`config.mk`:
```
export PLATFORM = ihp-sg13g2
export DESIGN_NAME = crc5_r_flat
export DESIGN_NICKNAME = d
export VERILOG_FILES = /design/src/rtl/crc5_r_pkg.sv /design/src/rtl/crc5_r_if.sv /design/src/rtl/crc5_r_crc5.sv /design/src/rtl/crc5_r.sv /design/src/flat_wrapper.sv
export SDC_FILE = /design/constraint.sdc
export NUM_CORES = 1
export LEC_CHECK = 0
export ABC_AREA = 1
export ABC_CLOCK_PERIOD_IN_PS = 1900
export BUFFER_PORTS_ARGS = -buffer_cell sg13g2_buf_2
export CAP_MARGIN = 20
export CELL_PAD_IN_SITES_DETAIL_PLACEMENT = 1
export CELL_PAD_IN_SITES_GLOBAL_PLACEMENT = 1
export CORE_MARGIN = 18
export CORE_UTILIZATION = 35
export DETAILED_ROUTE_END_ITERATION = 7
export GPL_TIMING_DRIVEN = 1
export PLACE_DENSITY = 0.75
export SLEW_MARGIN = 10
export SYNTH_ARGS = -nofsm -noshare
export SYNTH_HDL_FRONTEND = slang
export SYNTH_SLANG_ARGS = --single-unit
```
`constraint.sdc`:
```
create_clock -name clk -period 1.9 [get_ports clk]
set_input_delay 0.38 -clock clk [delete_from_list [all_inputs] [get_ports clk]]
set_output_delay 0.38 -clock clk [all_outputs]
set_load 0.005 [all_outputs]
```
`src/rtl/crc5_r_pkg.sv`:
```
// Shared USB receive definitions: PID type codes, CRC5 seed, FSM encodings.
// Latency: n/a (types, constants and pure functions only).
// Backpressure: n/a.
package crc5_r_pkg;

    localparam int PID_W  = 4;
    localparam int ADDR_W = 7;
    localparam int ENDP_W = 4;

    // PID type is carried in the low two bits of the PID nibble.
    localparam logic [1:0] PID_TYPE_SPECIAL   = 2'b00;
    localparam logic [1:0] PID_TYPE_TOKEN     = 2'b01;
    localparam logic [1:0] PID_TYPE_HANDSHAKE = 2'b10;
    localparam logic [1:0] PID_TYPE_DATA      = 2'b11;

    localparam logic [4:0] CRC5_SEED = 5'h1f;

    // Receive FSM state encodings.
    typedef enum logic [2:0] {
        ST_IDLE = 3'd0,
        ST_TOK1 = 3'd1,
        ST_TOK2 = 3'd2,
        ST_OUT  = 3'd3,
        ST_DROP = 3'd4
    } rx_state_t;

    // Decoded packet as handed to the transfer layer.
    typedef struct packed {
        logic [PID_W-1:0]  pid;
        logic [ADDR_W-1:0] addr;
        logic [ENDP_W-1:0] endp;
    } rx_pkt_t;

    // A PID byte carries its own check nibble: upper half is the complement of the lower.
    function automatic logic pid_is_valid(input logic [7:0] b);
        return b[7:4] == ~b[3:0];
    endfunction

    // The CRC field on the wire is the complemented residue, bit-reversed.
    function automatic logic [4:0] crc5_wire_field(input logic [4:0] c);
        return ~{c[0], c[1], c[2], c[3], c[4]};
    endfunction

endpackage

```
`src/rtl/crc5_r_if.sv`:
```
// Bundle of the byte stream from control_r and the decoded-packet stream.
// Latency: n/a (wires only).
// Backpressure: rx_from_ready stalls the byte stream, rx_ready stalls the packet stream.
interface crc5_r_if;
    import crc5_r_pkg::*;

    // byte stream in from control_r
    logic              rx_from_sop;
    logic              rx_from_eop;
    logic              rx_from_valid;
    logic              rx_from_ready;
    logic [7:0]        rx_from_data;

    // link-control side
    logic              rx_con_pid_en;
    logic [PID_W-1:0]  rx_con_pid;

    // decoded packet out to the transfer layer
    logic [PID_W-1:0]  rx_pid;
    logic [ADDR_W-1:0] rx_addr;
    logic [ENDP_W-1:0] rx_endp;
    logic              rx_valid;
    logic              rx_ready;

    // error pulses
    logic              rx_pid_err;
    logic              rx_crc_err;
    logic              rx_len_err;

    // Environment side: drives bytes, consumes packets.
    modport master (
        output rx_from_sop, rx_from_eop, rx_from_valid, rx_from_data, rx_ready,
        input  rx_from_ready, rx_con_pid_en, rx_con_pid,
        input  rx_pid, rx_addr, rx_endp, rx_valid,
        input  rx_pid_err, rx_crc_err, rx_len_err
    );

    // Decoder side: consumes bytes, produces packets.
    modport slave (
        input  rx_from_sop, rx_from_eop, rx_from_valid, rx_from_data, rx_ready,
        output rx_from_ready, rx_con_pid_en, rx_con_pid,
        output rx_pid, rx_addr, rx_endp, rx_valid,
        output rx_pid_err, rx_crc_err, rx_len_err
    );

endinterface

```
`src/rtl/crc5_r_crc5.sv`:
```
// Combinational USB CRC5 (x^5+x^2+1) over 11 bits, d[10] shifted in first.
// Latency: combinational.
// Backpressure: none.
module crc5_r_crc5 (
    input  logic [4:0]  c,
    input  logic [10:0] d,
    output logic [4:0]  c_out
);

    // Unrolled serial LFSR: one shift per data bit, feedback taps at bits 0 and 2.
    always_comb begin
        logic [4:0] w_lfsr;
        w_lfsr = c;
        for (int i = 10; i >= 0; i--) begin
            if (w_lfsr[4] ^ d[i]) begin
                w_lfsr = {w_lfsr[3:0], 1'b0} ^ 5'h05;
            end else begin
                w_lfsr = {w_lfsr[3:0], 1'b0};
            end
        end
        c_out = w_lfsr;
    end

endmodule

```
`src/rtl/crc5_r.sv`:
```
// USB receive packet decoder: checks PID, parses token/handshake, verifies token CRC5.
// Latency: rx_valid rises the cycle after the eop byte is accepted; error pulses one cycle after their byte.
// Backpressure: rx_from_ready drops while a decoded packet waits in OUT for rx_ready.
module crc5_r
    import crc5_r_pkg::*;
(
    input  logic      clk,
    input  logic      rst,
    crc5_r_if.slave   bus
);

    rx_state_t         r_state;
    rx_state_t         w_next;

    logic              w_from_rdy;
    logic              w_fire;

    // token work registers, filled as the token bytes arrive
    logic [ADDR_W-1:0] r_tok_addr;
    logic              r_tok_endp0;
    logic [ADDR_W-1:0] w_tok_addr_nxt;
    logic              w_tok_endp0_nxt;

    // packet presented on the output while in OUT
    rx_pkt_t           r_out;
    rx_pkt_t           w_out_nxt;
    logic              w_load_out;

    logic [PID_W-1:0]  r_con_pid;
    logic              r_con_pid_en;
    logic              w_con_en;

    // raw error conditions before prioritisation
    logic              w_pid_flag;
    logic              w_len_flag;
    logic              w_crc_flag;
    logic              r_pid_err;
    logic              r_len_err;
    logic              r_crc_err;

    logic              w_pid_byte;
    logic [10:0]       w_crc_d;
    logic [4:0]        w_crc_out;
    logic              w_crc_ok;
    logic [ENDP_W-1:0] w_tok_endp;

    assign w_from_rdy = (r_state != ST_OUT);
    assign w_fire     = bus.rx_from_valid & w_from_rdy;

    // Endpoint is complete only once the TOK2 byte is on the bus.
    assign w_tok_endp = {bus.rx_from_data[2:0], r_tok_endp0};
    assign w_crc_d    = {w_tok_endp, r_tok_addr};

    crc5_r_crc5 u_crc5 (
        .c     (CRC5_SEED),
        .d     (w_crc_d),
        .c_out (w_crc_out)
    );

    assign w_crc_ok = (bus.rx_from_data[7:3] == crc5_wire_field(w_crc_out));

    // Next-state, field capture and raw error flags for the accepted byte.
    always_comb begin
        w_next          = r_state;
        w_pid_byte      = 1'b0;
        w_pid_flag      = 1'b0;
        w_len_flag      = 1'b0;
        w_crc_flag      = 1'b0;
        w_con_en        = 1'b0;
        w_load_out      = 1'b0;
        w_out_nxt       = r_out;
        w_tok_addr_nxt  = r_tok_addr;
        w_tok_endp0_nxt = r_tok_endp0;

        case (r_state)
            ST_IDLE: begin
                // bytes outside a packet are ignored until a sop arrives
                if (w_fire && bus.rx_from_sop) begin
                    w_pid_byte = 1'b1;
                end
            end
            ST_TOK1: begin
                if (w_fire) begin
                    if (bus.rx_from_sop) begin
                        w_len_flag = 1'b1;
                        w_pid_byte = 1'b1;
                    end else begin
                        w_tok_addr_nxt  = bus.rx_from_data[6:0];
                        w_tok_endp0_nxt = bus.rx_from_data[7];
                        if (bus.rx_from_eop) begin
                            w_len_flag = 1'b1;
                            w_next     = ST_IDLE;
                        end else begin
                            w_next = ST_TOK2;
                        end
                    end
                end
            end
            ST_TOK2: begin
                if (w_fire) begin
                    if (bus.rx_from_sop) begin
                        w_len_flag = 1'b1;
                        w_pid_byte = 1'b1;
                    end else if (!bus.rx_from_eop) begin
                        w_len_flag = 1'b1;
                        w_next     = ST_DROP;
                    end else if (w_crc_ok) begin
                        w_load_out     = 1'b1;
                        w_out_nxt.pid  = r_con_pid;
                        w_out_nxt.addr = r_tok_addr;
                        w_out_nxt.endp = w_tok_endp;
                        w_next         = ST_OUT;
                    end else begin
                        w_crc_flag = 1'b1;
                        w_next     = ST_IDLE;
                    end
                end
            end
            ST_OUT: begin
                if (bus.rx_ready) begin
                    w_next = ST_IDLE;
                end
            end
            ST_DROP: begin
                if (w_fire) begin
                    if (bus.rx_from_sop) begin
                        w_len_flag = 1'b1;
                        w_pid_byte = 1'b1;
                    end else if (bus.rx_from_eop) begin
                        w_next = ST_IDLE;
                    end
                end
            end
            default: begin
                w_next = ST_IDLE;
            end
        endcase

        // A sop byte is always a PID byte, whichever state it interrupted.
        if (w_pid_byte) begin
            if (!pid_is_valid(bus.rx_from_data)) begin
                w_pid_flag = 1'b1;
                w_next     = bus.rx_from_eop ? ST_IDLE : ST_DROP;
            end else begin
                w_con_en = 1'b1;
                case (bus.rx_from_data[1:0])
                    PID_TYPE_HANDSHAKE: begin
                        if (bus.rx_from_eop) begin
                            w_load_out     = 1'b1;
                            w_out_nxt.pid  = bus.rx_from_data[3:0];
                            w_out_nxt.addr = '0;
                            w_out_nxt.endp = '0;
                            w_next         = ST_OUT;
                        end else begin
                            w_len_flag = 1'b1;
                            w_next     = ST_DROP;
                        end
                    end
                    PID_TYPE_TOKEN: begin
                        if (bus.rx_from_eop) begin
                            w_len_flag = 1'b1;
                            w_next     = ST_IDLE;
                        end else begin
                            w_next = ST_TOK1;
                        end
                    end
                    PID_TYPE_DATA: begin
                        // data packets are not decoded here
                        w_next = bus.rx_from_eop ? ST_IDLE : ST_DROP;
                    end
                    default: begin
                        w_pid_flag = 1'b1;
                        w_next     = bus.rx_from_eop ? ST_IDLE : ST_DROP;
                    end
                endcase
            end
        end
    end

    // State register, captured fields and prioritised single-cycle pulses.
    always_ff @(posedge clk) begin
        if (rst) begin
            r_state      <= ST_IDLE;
            r_tok_addr   <= '0;
            r_tok_endp0  <= 1'b0;
            r_out        <= '0;
            r_con_pid    <= '0;
            r_con_pid_en <= 1'b0;
            r_pid_err    <= 1'b0;
            r_len_err    <= 1'b0;
            r_crc_err    <= 1'b0;
        end else begin
            r_state      <= w_next;
            r_tok_addr   <= w_tok_addr_nxt;
            r_tok_endp0  <= w_tok_endp0_nxt;
            r_con_pid_en <= w_con_en;
            if (w_con_en) begin
                r_con_pid <= bus.rx_from_data[3:0];
            end
            if (w_load_out) begin
                r_out <= w_out_nxt;
            end
            // one error per cycle: pid beats len beats crc
            r_pid_err <= w_pid_flag;
            r_len_err <= w_len_flag & ~w_pid_flag;
            r_crc_err <= w_crc_flag & ~w_pid_flag & ~w_len_flag;
        end
    end

    assign bus.rx_from_ready = w_from_rdy;
    assign bus.rx_valid      = (r_state == ST_OUT);
    assign bus.rx_pid        = r_out.pid;
    assign bus.rx_addr       = r_out.addr;
    assign bus.rx_endp       = r_out.endp;
    assign bus.rx_con_pid_en = r_con_pid_en;
    assign bus.rx_con_pid    = r_con_pid;
    assign bus.rx_pid_err    = r_pid_err;
    assign bus.rx_len_err    = r_len_err;
    assign bus.rx_crc_err    = r_crc_err;

endmodule

```
`src/flat_wrapper.sv`:
```
// flat-port wrapper written by rule: the top's interface ports become plain ports
module crc5_r_flat import crc5_r_pkg::*;
  (clk, rst, bus_rx_from_sop, bus_rx_from_eop, bus_rx_from_valid, bus_rx_from_data, bus_rx_ready, bus_rx_from_ready, bus_rx_con_pid_en, bus_rx_con_pid, bus_rx_pid, bus_rx_addr, bus_rx_endp, bus_rx_valid, bus_rx_pid_err, bus_rx_crc_err, bus_rx_len_err);
  crc5_r_if bus_i ();
  input  logic clk;
  input  logic rst;
  input wire logic [$bits(bus_i.rx_from_sop)-1:0] bus_rx_from_sop;
  input wire logic [$bits(bus_i.rx_from_eop)-1:0] bus_rx_from_eop;
  input wire logic [$bits(bus_i.rx_from_valid)-1:0] bus_rx_from_valid;
  input wire logic [$bits(bus_i.rx_from_data)-1:0] bus_rx_from_data;
  input wire logic [$bits(bus_i.rx_ready)-1:0] bus_rx_ready;
  output wire logic [$bits(bus_i.rx_from_ready)-1:0] bus_rx_from_ready;
  output wire logic [$bits(bus_i.rx_con_pid_en)-1:0] bus_rx_con_pid_en;
  output wire logic [$bits(bus_i.rx_con_pid)-1:0] bus_rx_con_pid;
  output wire logic [$bits(bus_i.rx_pid)-1:0] bus_rx_pid;
  output wire logic [$bits(bus_i.rx_addr)-1:0] bus_rx_addr;
  output wire logic [$bits(bus_i.rx_endp)-1:0] bus_rx_endp;
  output wire logic [$bits(bus_i.rx_valid)-1:0] bus_rx_valid;
  output wire logic [$bits(bus_i.rx_pid_err)-1:0] bus_rx_pid_err;
  output wire logic [$bits(bus_i.rx_crc_err)-1:0] bus_rx_crc_err;
  output wire logic [$bits(bus_i.rx_len_err)-1:0] bus_rx_len_err;
  assign bus_i.rx_from_sop = bus_rx_from_sop;
  assign bus_i.rx_from_eop = bus_rx_from_eop;
  assign bus_i.rx_from_valid = bus_rx_from_valid;
  assign bus_i.rx_from_data = bus_rx_from_data;
  assign bus_i.rx_ready = bus_rx_ready;
  assign bus_rx_from_ready = bus_i.rx_from_ready;
  assign bus_rx_con_pid_en = bus_i.rx_con_pid_en;
  assign bus_rx_con_pid = bus_i.rx_con_pid;
  assign bus_rx_pid = bus_i.rx_pid;
  assign bus_rx_addr = bus_i.rx_addr;
  assign bus_rx_endp = bus_i.rx_endp;
  assign bus_rx_valid = bus_i.rx_valid;
  assign bus_rx_pid_err = bus_i.rx_pid_err;
  assign bus_rx_crc_err = bus_i.rx_crc_err;
  assign bus_rx_len_err = bus_i.rx_len_err;
  crc5_r u_core (.clk(clk), .rst(rst), .bus(bus_i));
endmodule
```
# Word-level counts from Yosys, hierarchy flattened
# Index checks and enable logic that the tools add are counted.
# classes
n_addsub	0
multipliers	0
div_mod_pow	0
n_lt_le_gt_ge	0
n_eq_ne	19
shift	0
mux	73
bitwise_logic	29
n_reduce_logical	6
# op_table
operator	count
15-bit two-way mux	9
3-bit two-way mux	24
1-bit two-way mux	33
2-bit NOT	10
3-bit by 2-bit != test with 1-bit output, second input constant	6
3-bit one-hot mux with 5 select lines	1
3-bit by 1-bit != test with 1-bit output, second input constant	3
9-bit AND reduction	1
1-bit bitwise XOR	8
3-bit by 2-bit equality test with 1-bit output, second input constant	2
3-bit one-hot mux with 2 select lines	1
3-bit OR reduction	2
5-bit equality test	1
5-bit NOT	1
1-bit AND	4
2-bit equality test, second input constant	2
4-bit equality test	1
2-bit two-way mux	2
4-bit NOT	1
1-bit one-hot mux with 2 select lines	2
3-bit by 1-bit equality test with 1-bit output, second input constant	1
3-bit equality test, second input constant	1
3-bit logical NOT	1
1-bit NOT	3
other kinds (6)	7
# word_totals
register_bits	34
latch_bits	0
ram_bits	0
rom_bits	0
in_bits	14
output_inout_bits	25
wordCells	138
mem_count	0

# Depth between registers and ports, before layout
# Gate-level depths: netlist of run 1.
# logic_depth
depth_word	32
mapped_depth	17
depth_no_buf	16

# By module
# From an unflattened synthesis of run 1, not the netlist that was laid out.
# hier_totals
hier_cells	275
area_unflattened_um2	3822.9
# modules_own_cells
module	instances	cells_per_inst	area_per_inst_um2	seq_area_each_um2
crc5_r	1	228	3347.6	1665.6
crc5_r_crc5	1	47	475.4	0.0

# Least setup slack after synthesis of run 1
# Ideal clock, no wire load.
# synth_timing
kind	input to register
startpoint	in bus_rx_from_data[2]
endpoint	reg u_core.r_out (netlist bit u_core.bus.rx_addr[0])
setup_time_ns	0.130
arrival_ns	1.579
required_time_ns	1.770
setup_slack_ns	0.192
stages	15
path_buffers	2
cell_sequence	buf_16 xnor2_1 xnor2_1 nand2_1 nand2_1 nand2_1 nand2_2 inv_1 nand2_1 nand2_1 nor3_2 nor2_2 buf_8 nand2_2 a21oi_2
# synth_via
elab_chain_cells	22
elab_cells_between_ends	44
cone_classes	eq/ne: 2; mux: 29; bitwise: 13
# synth_lines
item	line	text
start, declared	flat_wrapper.sv:10	input wire logic [$bits(bus_i.rx_from_data)-1:0] bus_rx_from_data;
3-bit two-way mux	crc5_r_crc5.sv:15	if (w_lfsr[4] ^ d[i]) begin
1-bit bitwise XOR / 3-bit two-way mux (equally long branches)	crc5_r_crc5.sv:15	
3-bit two-way mux / 2-bit NOT (equally long branches)	-	
3-bit two-way mux	crc5_r_crc5.sv:15	
2-bit NOT (no line) / 1-bit bitwise XOR (equally long branches)	-	
3-bit two-way mux	crc5_r_crc5.sv:15	
1-bit bitwise XOR / 3-bit two-way mux (equally long branches)	crc5_r_crc5.sv:15	
3-bit two-way mux / 2-bit NOT (equally long branches)	-	
[6 not listed]	-	
15-bit two-way mux / 1-bit two-way mux (equally long branches)	crc5_r.sv:104	end else if (!bus.rx_from_eop) begin
15-bit two-way mux / 1-bit two-way mux (equally long branches)	crc5_r.sv:101	if (bus.rx_from_sop) begin
15-bit two-way mux / 1-bit two-way mux (equally long branches)	crc5_r.sv:100	if (w_fire) begin
15-bit two-way mux / 1-bit two-way mux (equally long branches)	crc5_r.sv:75	case (r_state)
15-bit two-way mux / 1-bit two-way mux (equally long branches)	crc5_r.sv:148	if (bus.rx_from_eop) begin
15-bit two-way mux / 1-bit two-way mux (equally long branches)	crc5_r.sv:146	case (bus.rx_from_data[1:0])
15-bit two-way mux / 1-bit two-way mux (equally long branches)	crc5_r.sv:141	if (!pid_is_valid(bus.rx_from_data)) begin
15-bit two-way mux / 1-bit two-way mux (equally long branches)	crc5_r.sv:140	if (w_pid_byte) begin
end signal, assigned	crc5_r.sv:201	r_out <= w_out_nxt;
end, declared	crc5_r.sv:25	rx_pkt_t r_out;
# Several ways; a longest one is shown, not always the timed one.
# A chain may end at the register's enable or synchronous reset.

# Final worst setup path of run 1
# layout_timing
startpoint	reg u_core.r_tok_endp0
endpoint	reg u_core.r_out (netlist bit u_core.bus.rx_addr[4])
# layout_via
elab_chain_cells	21
elab_cells_between_ends	35
cone_classes	eq/ne: 1; mux: 26; bitwise: 8
# layout_lines
item	line	text
start, declared	crc5_r.sv:20	logic r_tok_endp0;
start signal, assigned	crc5_r.sv:195	r_tok_endp0 <= w_tok_endp0_nxt;
1-bit bitwise XOR (*)	crc5_r_crc5.sv:15	
3-bit two-way mux (*)	crc5_r_crc5.sv:15	
3-bit two-way mux	crc5_r_crc5.sv:15	
2-bit NOT (no line)	-	
3-bit two-way mux	crc5_r_crc5.sv:15	
1-bit bitwise XOR	crc5_r_crc5.sv:15	
3-bit two-way mux (2 in a row)	crc5_r_crc5.sv:15	
2-bit NOT (no line)	-	
[4 not listed]	-	
15-bit two-way mux / 1-bit two-way mux (equally long branches)	crc5_r.sv:104	
15-bit two-way mux / 1-bit two-way mux (equally long branches)	crc5_r.sv:101	
15-bit two-way mux / 1-bit two-way mux (equally long branches)	crc5_r.sv:100	
15-bit two-way mux / 1-bit two-way mux (equally long branches)	crc5_r.sv:75	
15-bit two-way mux / 1-bit two-way mux (equally long branches)	crc5_r.sv:148	
15-bit two-way mux / 1-bit two-way mux (equally long branches)	crc5_r.sv:146	
15-bit two-way mux / 1-bit two-way mux (equally long branches)	crc5_r.sv:141	
15-bit two-way mux / 1-bit two-way mux (equally long branches)	crc5_r.sv:140	
# Every way passes the cells marked *; elsewhere a longest branch is shown, timed or not.

==> results of run 1 <==
## layout make-up
type | count | area (um2) | area share
multi-input combinational | 204 | 1910 | 0.409
sequential | 34 | 1670 | 0.357
timing repair buffer | 58 | 503 | 0.108
tie | 34 | 247 | 0.0529
inverter | 33 | 180 | 0.0385
clock buffer | 9 | 131 | 0.0280
clock inverter | 6 | 32.7 | 0.00700
## cell families after synthesis
group,after synthesis,share of synthesized area
and+or+nand+nor,133,0.277
other,1,0.00185
xor gates and xnor gates,20,0.0740
buffers and inverters,42,0.0865
AOI/OAI and AO/OA,51,0.136
DFF,34,0.425
## how the worst max path moves through the flow
| stage | end | startpoint | slack (ns) |
|---|---|---|---|
| global placement | u_core.bus.rx_addr[5] | bus_rx_from_data[2] | -0.004 |
| detailed placement | u_core.bus.rx_addr[5] | bus_rx_from_data[2] | -0.05 |
| CTS | u_core.bus.rx_endp[1] | u_core.r_tok_endp0 | 0.14 |
| floorplan | u_core.bus.rx_addr[0] | bus_rx_from_data[2] | 0.19 |
| global route | u_core.bus.rx_endp[3] | u_core.r_state[1] | 0.03 |
| finish | u_core.bus.rx_addr[4] | u_core.r_tok_endp0 | 0.18 |
## routing by layer
layer	part of all wire	track usage
Metal2	0.57	0.167
Metal4	0.028	0.00116
Metal5	0	0
Metal3	0.41	0.0884
## registers in the layout, indices dropped and copies added (netlist names)
name / count
u_core.r_state: 3
u_core.bus.rx_pid: 4
u_core.bus.rx_len_err: 1
u_core.bus.rx_pid_err: 1
u_core.bus.rx_endp: 4
u_core.r_tok_addr: 7
u_core.r_tok_endp0: 1
u_core.bus.rx_con_pid_en: 1
u_core.bus.rx_crc_err: 1
u_core.bus.rx_con_pid: 4
u_core.bus.rx_addr: 7
## power groups by stage
stage | Combinational [mW] | Clock (mW) | Sequential (mW)
3_3_place_gp | 0.204 | 0 | 1.02
6_report | 0.215 | 0.377 | 1.01
2_1_floorplan | 0.157 | 0 | 1.02
3_5_place_dp | 0.212 | 0 | 1.02
4_1_cts | 0.213 | 0.388 | 1.01
5_1_grt | 0.245 | 0.420 | 1.01
## worst max-delay path, stage by stage, from the launching register on
cell      delay [ns]
dfrbpq_1        0.25
xnor2_1         0.13
buf_2           0.13
xnor2_1         0.13
xnor2_1         0.13
xnor2_1         0.13
nand3_1         0.14
nor3_2          0.17
buf_1           0.19
nand2_1         0.09
a21oi_2         0.09
## layout by cell type, fill, tap and decap left out
master	synthesis	layout
nor3_2	1	1
nand2b_1	3	3
xnor2_1	15	15
nor2b_1	3	3
nor2_2	1	1
tiehi	1	34
and3_1	2	2
buf_1	4	16
a21o_1	1	1
nand3_1	21	21
a21oi_2	10	10
nand2_2	10	10
buf_4	1	10
inv_1	33	39
dfrbpq_1	34	34
nor3_1	5	5
a21oi_1	21	21
and2_1	2	2
o21ai_1	17	17
a221oi_1	2	2
nand2_1	63	63
nor2_1	22	22
buf_2	0	41
xor2_1	5	5
==> impl_results.md, run 1 <==
* Outcome: completed
* Setup crit end kind: flop
* Number of global-route vias before repair at 2045
* Final setup viols at 0
* Gate power share at 0.134
* FILL cells at 831
* Core Area at 10800 um2
* Fin util at 0.433
* Setup WS pre-CTS at -0.0467 ns
* Routed length on Metal2 at 4.89 mm
* CTS Root Cell: buf_4
* Max-fanout violation count at 0
* Finished Layout Cells at between 300 and 400
* Slew of the pin with the lowest slew margin at between 0.4 and 0.5 ns
* DR pass1 iterations at 4
* DP Area at 4490 um2
* Critical R2R Launch: u_core.r_tok_endp0
* Global-route wire length before repair at approximately 14 mm
* Count leader, synth: nand2_1
* Placed insts at 362
* Drt drc at 0
* Initial antenna violation count at 0
* Vias at around 2000
* Primary FF master, synth: dfrbpq_1
* Worst-path fanout max at 7
* ANT nets after route at 0
* Switching portion of total power at 0.214
* Gpl congestion at 0.453
* Clk sink count at 34
* Port bufs at 38
* GRT Util Overall at 0.0618
* Vias per cell at 5.17
* CP Launch Type: flop
* Type of the worst setup path: flop to flop
* TritonCTS clock tree: done
* Worst hold stages at 2
* Routed Wire Length at 8.65 mm
* Hold path endpoint: u_core.bus.rx_pid[1]
* Design Power at 1.60 mW
* Layout Nets at 388
* Core Rows at 27
* Hold buffers post-CTS at 0
* Reg2reg setup slack at about 0.18 ns
* Share of cells above drive strength 1 at 0.193
* Post-synthesis sequential area ratio at 0.425
* Clock buffer count from CTS at 9
* Post-synthesis register bit count at 34
* Clk slew on worst S/H paths at around 0.050 ns
* Synthesis Warnings at 1
* Later-pin clock latency in the skew report at between 0.2 and 0.25 ns
* Total I/O pin count at 39
* Largest area contributor in the netlist: dfrbpq_1
* Layout area overhead at 19.0%
* Leakage dissipation at 355 nW
* Max-cap viol count at 0
* Final Max Tran Viols at 0
* PwrDens at 343 nW/um2
* Max Clock Skew at about 0.0094 ns
* Final worst setup slack at 0.183 ns
* Fin. Hold Viols at 0
* Worst hold slack at between 0.2 and 0.3 ns
* RSZ-0062 raised after global routing: no
* Routed len/inst at 22.9 um
* Achievable Freq at ~580 MHz
* First DRT Iteration DRCs at 101
* Req. time, crit path at 2.00 ns
* Fin area at 4670 um2
* Leading post-synthesis cells by cell area: dfrbpq_1 (42%), nand2_1 (12%), xnor2_1 (5.6%)
* Clock power frac at 0.236
* FF-to-FF End: u_core.bus.rx_addr[4]
* Syn avg cell area at between 10 and 15 um2
* Internal at 1.26 mW
* HPWL Detailed at between 7 and 8 mm
* # resized after CTS at 0
* Yosys cell types at 25
* Fin crit share at 0.904
* GRT overflow at 0
* Hold Startpoint: u_core.bus.rx_pid[1]
* Initial cell density of the core at 0.364
* Setup TNS at 0 ns
* Pin count of the biggest net entering global routing at 9
* Reg2Reg Depth at 10
* Die Y at about 140 um
* Top post-synthesis cells by count: nand2_1 (63), dfrbpq_1 (34), inv_1 (33)
* Synthesized cell area at 3920 um2
* Syn Inst Count at 281
* Yosys top cell area share at 0.425
* Metal3 WL post-DR at 3.52 mm
* Slew margin rel. at 0.839
* DR WL Metal4 at 241 um
* CTS Buffer Depth at 2
* CTS HTree Levels at 3
* Sw Pwr at ~0.34 mW
* Fin crit period at 1.72 ns
* Peak supply drop at 3710 uV
* Tightest Hold Check Type: flop to flop
* Post-CTS setup buffer count at 0
* Critical Path AT at between 1.5 and 2 ns
* Seq pwr share at 0.630
* Tapcells at 0
* Die width at about 140 um
* Die ar. at 20100 um2
* # diodes at 0
No activity file was read; power rests on OpenSTA's default activity.
==> run 2: changes to the inputs <==
--- a/config.mk
+++ b/config.mk
@@ -16,6 +16,7 @@
 export DETAILED_ROUTE_END_ITERATION = 7
 export GPL_TIMING_DRIVEN = 1
 export PLACE_DENSITY = 0.75
+export RECOVER_POWER = 50
 export SLEW_MARGIN = 10
 export SYNTH_ARGS = -nofsm -noshare
 export SYNTH_HDL_FRONTEND = slang
==> impl_results.md, run 2 (synthesized netlist as in run 1, its figures left out) <==
* DP Area at 4490 um2 (unchanged)
* Drt drc at 0 (unchanged)
* Die Y at 142 um (unchanged)
* Later-pin clock latency in the skew report at 0.23 ns (about the same)
* TritonCTS clock tree: done
* Peak supply drop at 3710 uV (-0.16%)
* Design Power at 1.60 mW (about the same)
* Commonest non-fill, non-tap cells in the layout: nand2_1 (63), buf_1 (41), inv_1 (39)
* Fin crit share at 0.901 (-0.00257)
* Vias per cell at 5.22 (+1.0%)
* Max-cap viol count at 0 (unchanged)
* Initial antenna violation count at 0 (unchanged)
* Layout area overhead at 17.9%
* Die width at 142 um (unchanged)
* CP Launch Type: flop
* FF-to-FF End: u_core.bus.rx_endp[1]
* Slew of the pin with the lowest slew margin at 0.400 ns (-0.00333 ns)
* RSZ-0062 raised after global routing: no
* Routed len/inst at 22.8 um (-0.40%)
* Clock buffer count from CTS at 9 (unchanged)
* Vias at 1975 (+1.0%)
* Fin util at 0.429 (-0.00421)
* Layout Nets at 388 (unchanged)
* Worst-path fanout max at 7 (unchanged)
* Hold path endpoint: u_core.bus.rx_pid[1]
* Post-CTS setup buffer count at 0 (unchanged)
* Fin. Hold Viols at 0 (unchanged)
* Fin crit period at 1.71 ns (-0.00488 ns)
* Hold buffers post-CTS at 0 (unchanged)
* Setup WS pre-CTS at -0.0467 ns (unchanged)
* Reg2reg setup slack at 0.19 ns (about the same)
* Port bufs at 38 (unchanged)
* Achievable Freq at 584 MHz (+0.28%)
* GRT Util Overall at 0.0618 (unchanged)
* CTS HTree Levels at 3 (unchanged)
* Req. time, crit path at 2.00 ns (about the same)
* Pin count of the biggest net entering global routing at 9 (unchanged)
* ANT nets after route at 0 (unchanged)
* PwrDens at 346 nW/um2 (+0.93%)
* GRT overflow at 0 (unchanged)
* Outcome: completed
* Number of global-route vias before repair at 2045 (unchanged)
* Critical Path AT at 1.81 ns (about the same)
* Setup crit end kind: flop
* Global-route wire length before repair at 13.6 mm (unchanged)
* Slew margin rel. at 0.841 (+0.00133)
* Hold Startpoint: u_core.bus.rx_pid[1]
* Routed Wire Length at 8.61 mm (-0.40%)
* Share of cells above drive strength 1 at 0.127 (-0.0661)
* Clk slew on worst S/H paths at 0.05 ns (about the same)
* HPWL Detailed at 7.08 mm (unchanged)
* Type of the worst setup path: flop to flop
* Tightest Hold Check Type: flop to flop
* # resized after CTS at 0 (unchanged)
* First DRT Iteration DRCs at 108 (+6.9%)
* Gpl congestion at 0.453 (unchanged)
* Critical R2R Launch: u_core.r_tok_endp0
* Final worst setup slack at 0.188 ns (+0.00488 ns)
* Leading cell type in the layout, fill and taps excluded: nand2_1
* Initial cell density of the core at 0.364 (unchanged)
* Worst hold slack at 0.296 ns (-0.000183 ns)
* Core Area at 10800 um2 (unchanged)
* CTS Buffer Depth at 2 (unchanged)
* # diodes at 0 (unchanged)
* Final Max Tran Viols at 0 (unchanged)
* Reg2Reg Depth at 10 (unchanged)
* Fin area at 4620 um2 (-0.97%)
* Max Clock Skew at 0.00960 ns (+0.000175 ns)
* Die ar. at 20100 um2 (unchanged)
* Leakage dissipation at 355 nW (-0.17%)
* Worst hold stages at 2 (unchanged)
* CTS Root Cell: buf_4
* Max-fanout violation count at 0 (unchanged)
* DR pass1 iterations at 4 (unchanged)
* Total I/O pin count at 39 (unchanged)
* Tapcells at 0 (unchanged)
* Clk sink count at 34 (unchanged)
* Core Rows at 27 (unchanged)
* Final setup viols at 0 (unchanged)
## run 2: worst max-delay path: stages (launching register included)
cell,delay (ns)
dfrbpq_1,0.25
xnor2_1,0.13
buf_2,0.13
xnor2_1,0.13
xnor2_1,0.13
xnor2_1,0.13
nand3_1,0.14
nor3_2,0.17
buf_1,0.19
nand2_1,0.10
a21oi_2,0.08
## run 2: stage by stage
step / setup TNS, ns / instances
global placement: -0.00427 / 362
detailed placement: -0.249 / 362
global route: 0 / 378
CTS: 0 / 377
finish: 0 / 378
floorplan: 0 / 314
## run 2: per-layer routing
metal | wire [um] | part of all wire | up-vias | track usage
Metal1 | - | - | 1083 | -
Metal2 | 4880 | 0.57 | 859 | 0.167
Metal3 | 3500 | 0.41 | 33 | 0.0884
Metal4 | 228 | 0.026 | 0 | 0.00116
Metal5 | 0 | 0 | - | 0
## run 2: final cells by class
| cell class | count | area, um2 |
|---|---|---|
| Multi-Input combinational cell | 204 | 1910 |
| Tie cell | 34 | 247 |
| Fill cell | 838 | 6160 |
| Timing Repair Buffer | 58 | 457 |
| Clock inverter | 6 | 32.7 |
| Clock buffer | 9 | 131 |
| Inverter | 33 | 180 |
| Sequential cell | 34 | 1670 |
## run 2: worst max-delay path by stage
| stage | start | to | slack (ns) | cells after the start |
|---|---|---|---|---|
| after floorplan | bus_rx_from_data[2] | u_core.bus.rx_addr[0] | 0.19 | 15 |
| after global placement | bus_rx_from_data[2] | u_core.bus.rx_addr[5] | -0.004 | 14 |
| after detailed placement | bus_rx_from_data[2] | u_core.bus.rx_addr[5] | -0.05 | 14 |
| after CTS | u_core.r_tok_endp0 | u_core.bus.rx_endp[1] | 0.14 | 9 |
| after global routing | u_core.r_state[1] | u_core.bus.rx_endp[3] | 0.03 | 15 |
| final | u_core.r_tok_endp0 | u_core.bus.rx_endp[1] | 0.19 | 10 |
## run 2: where the power goes
part | switching, mW | internal [mW]
Sequential | 0.0137 | 0.994
Clock | 0.194 | 0.183
Combinational | 0.135 | 0.0786
Total | 0.343 | 1.26
==> run 3: changes to the inputs <==
--- a/config.mk
+++ b/config.mk
@@ -12,10 +12,10 @@
 export CELL_PAD_IN_SITES_DETAIL_PLACEMENT = 1
 export CELL_PAD_IN_SITES_GLOBAL_PLACEMENT = 1
 export CORE_MARGIN = 18
-export CORE_UTILIZATION = 35
+export CORE_UTILIZATION = 44
 export DETAILED_ROUTE_END_ITERATION = 7
 export GPL_TIMING_DRIVEN = 1
-export PLACE_DENSITY = 0.75
+export PLACE_DENSITY = 0.89
 export RECOVER_POWER = 50
 export SLEW_MARGIN = 10
 export SYNTH_ARGS = -nofsm -noshare
==> impl_results.md, run 3 (synthesized netlist as in run 1, its figures left out) <==
* Worst path cell trace: xnor2_1 > xnor2_1 > nand2_1 > nand2_1 > nand2_1 > nand2_2 > inv_1 > nand2_1 > nand2_1 > nor3_2 > buf_1 > nand2_1 > a21oi_2
* Req. time, crit path at 2.00 ns (about the same)
* Fin util at 0.544 (+0.115)
* CP Launch Point: u_core.r_tok_endp0
* GRT Util Overall at 0.0691 (+0.00736)
* Critical R2R Launch: u_core.r_tok_endp0
* # resized after CTS at 0 (unchanged)
* Type of the worst setup path: flop to flop
* Tightest Hold Check Type: flop to flop
* Vias at 1976 (+0.051%)
* Clk sink count at 34 (unchanged)
* Clock buffer count from CTS at 9 (unchanged)
* Max-fanout violation count at 0 (unchanged)
* Port bufs at 38 (unchanged)
* Vias per cell at 5.19 (-0.74%)
* # diodes at 0 (unchanged)
* Achievable Freq at 584 MHz (about the same)
* Layout area overhead at 18.4%
* Initial antenna violation count at 0 (unchanged)
* Later-pin clock latency in the skew report at 0.22 ns (about the same)
* Critical Path AT at 1.81 ns (about the same)
* Die ar. at 17000 um2 (-15%)
* DR pass1 iterations at 4 (unchanged)
* Buf/Inv on CP at 2 (unchanged)
* Max Clock Skew at 0.00525 ns (-0.00435 ns)
* Core Area at 8530 um2 (-21%)
* Share of cells above drive strength 1 at 0.123 (-0.00362)
* Pin count of the biggest net entering global routing at 9 (unchanged)
* Peak supply drop at 2640 uV (-29%)
* Max-cap viol count at 0 (unchanged)
* ANT nets after route at 0 (unchanged)
* CTS HTree Levels at 3 (unchanged)
* Placed insts at 366 (+1.1%)
* Worst-path fanout max at 5 (-2)
* First DRT Iteration DRCs at 83 (-23%)
* Hold path endpoint: u_core.bus.rx_endp[0]
* Routed len/inst at 21.3 um (-6.6%)
* Leading cell type in the layout, fill and taps excluded: nand2_1
* Worst hold stages at 2 (unchanged)
* PwrDens at 340 nW/um2 (-1.8%)
* Number of global-route vias before repair at 2164 (+5.8%)
* Gpl congestion at 0.469 (+3.6%)
* CP Launch Type: flop
* Slew of the pin with the lowest slew margin at 0.479 ns (+0.0797 ns)
* Total I/O pin count at 39 (unchanged)
* HPWL Detailed at 6.90 mm (-2.6%)
* CP max-delay cell: dfrbpq_1
* Hold Startpoint: u_core.bus.rx_endp[0]
* Global-route wire length before repair at 13.5 mm (-1.2%)
* Die Y at 130 um (-8.1%)
* Finished Layout Cells at 381 (+0.79%)
* FF-to-FF End: u_core.bus.rx_addr[0]
* TritonCTS clock tree: done
* Cell mode on critical path: nand2_1
* Drt drc at 0 (unchanged)
* Outcome: completed
* Die width at 130 um (-8.1%)
* Reg2reg setup slack at 0.19 ns (about the same)
* Initial cell density of the core at 0.459 (+0.0956)
* Layout Nets at 391 (+0.77%)
* CTS Buffer Depth at 2 (unchanged)
* GRT overflow at 0 (unchanged)
* Core Rows at 24 (-11%)
* Fin crit period at 1.71 ns (-0.000228 ns)
* Reg2Reg Depth at 13 (+3)
* Commonest non-fill, non-tap cells in the layout: nand2_1 (63), buf_1 (45), inv_1 (39)
* CTS Root Cell: buf_4
* Final Max Tran Viols at 0 (unchanged)
* Fin. Hold Viols at 0 (unchanged)
* Top cell family by delay on the critical path: simple AND/OR/NAND/NOR gates
* Hold buffers post-CTS at 0 (unchanged)
* Routed Wire Length at 8.11 mm (-5.8%)
* RSZ-0062 raised after global routing: no
* Post-CTS setup buffer count at 0 (unchanged)
* CP peak stage delay at 0.26 ns (about the same)
* Fin crit share at 0.901 (about the same)
* Final setup viols at 0 (unchanged)
* Setup crit end kind: flop
* Slew margin rel. at 0.809 (-0.0318)
* Tapcells at 0 (unchanged)
* Clk slew on worst S/H paths at 0.04 ns (about the same)
* Leakage dissipation at 212 nW (-40%)
==> run 3: cell types whose count changed in the layout (fill, tap and decap cells not counted), sizes merged <==
cell,delta
buf,+3
==> run 3: worst max-delay path by stage <==
stage                                 end  slack, ns  cells after the start
finish              u_core.bus.rx_addr[0]       0.19                     13
global route        u_core.bus.rx_addr[2]      0.008                     15
CTS                 u_core.bus.rx_addr[0]       0.18                     13
detailed placement  u_core.bus.rx_addr[0]     -0.009                     14
global placement    u_core.bus.rx_addr[5]       0.05                     14
floorplan           u_core.bus.rx_addr[0]       0.19                     15
==> run 3: layout make-up <==
type | count | area, um2
tie cells | 34 | 247
clock inverters | 6 | 32.7
clock buffers | 9 | 131
fillers | 670 | 3890
inverters | 33 | 180
flip-flops and latches | 34 | 1670
multi-input cells | 204 | 1910
repair buffers | 61 | 477
==> run 3: through the flow <==
stage	setup TNS, ns	power, mW	setup WS [ns]	instance area [um2]	hold WS, ns
final	0	1.58	0.188	4640	0.297
after global routing	0	1.65	0.00793	4640	0.282
after CTS	0	1.59	0.179	4690	0.287
after detailed placement	-0.0112	1.23	-0.00900	4520	0.292
after global placement	0	1.22	0.0507	4520	0.283
after floorplan	0	1.17	0.192	4160	0.281
==> run 3: worst min-delay path: stages (launching register included) <==
cell and delay [ns]:
dfrbpq_1 0.18, nand2_2 0.04, a21oi_2 0.04
==> run 3: power by group <==
part	total, mW	internal [mW]	switching, mW
Sequential	1.01	0.995	0.0143
Combinational	0.211	0.0778	0.133
Clock	0.357	0.183	0.174
Total	1.58	1.26	0.321
==> run 3: layer usage <==
| layer | GRT usage | up-vias | share of wire | wire, um |
|---|---|---|---|---|
| Metal1 | - | 1083 | - | - |
| Metal2 | 0.185 | 873 | 0.58 | 4740 |
| Metal3 | 0.101 | 20 | 0.40 | 3260 |
| Metal4 | 0.00193 | 0 | 0.014 | 115 |
| Metal5 | 0 | - | 0 | 0 |
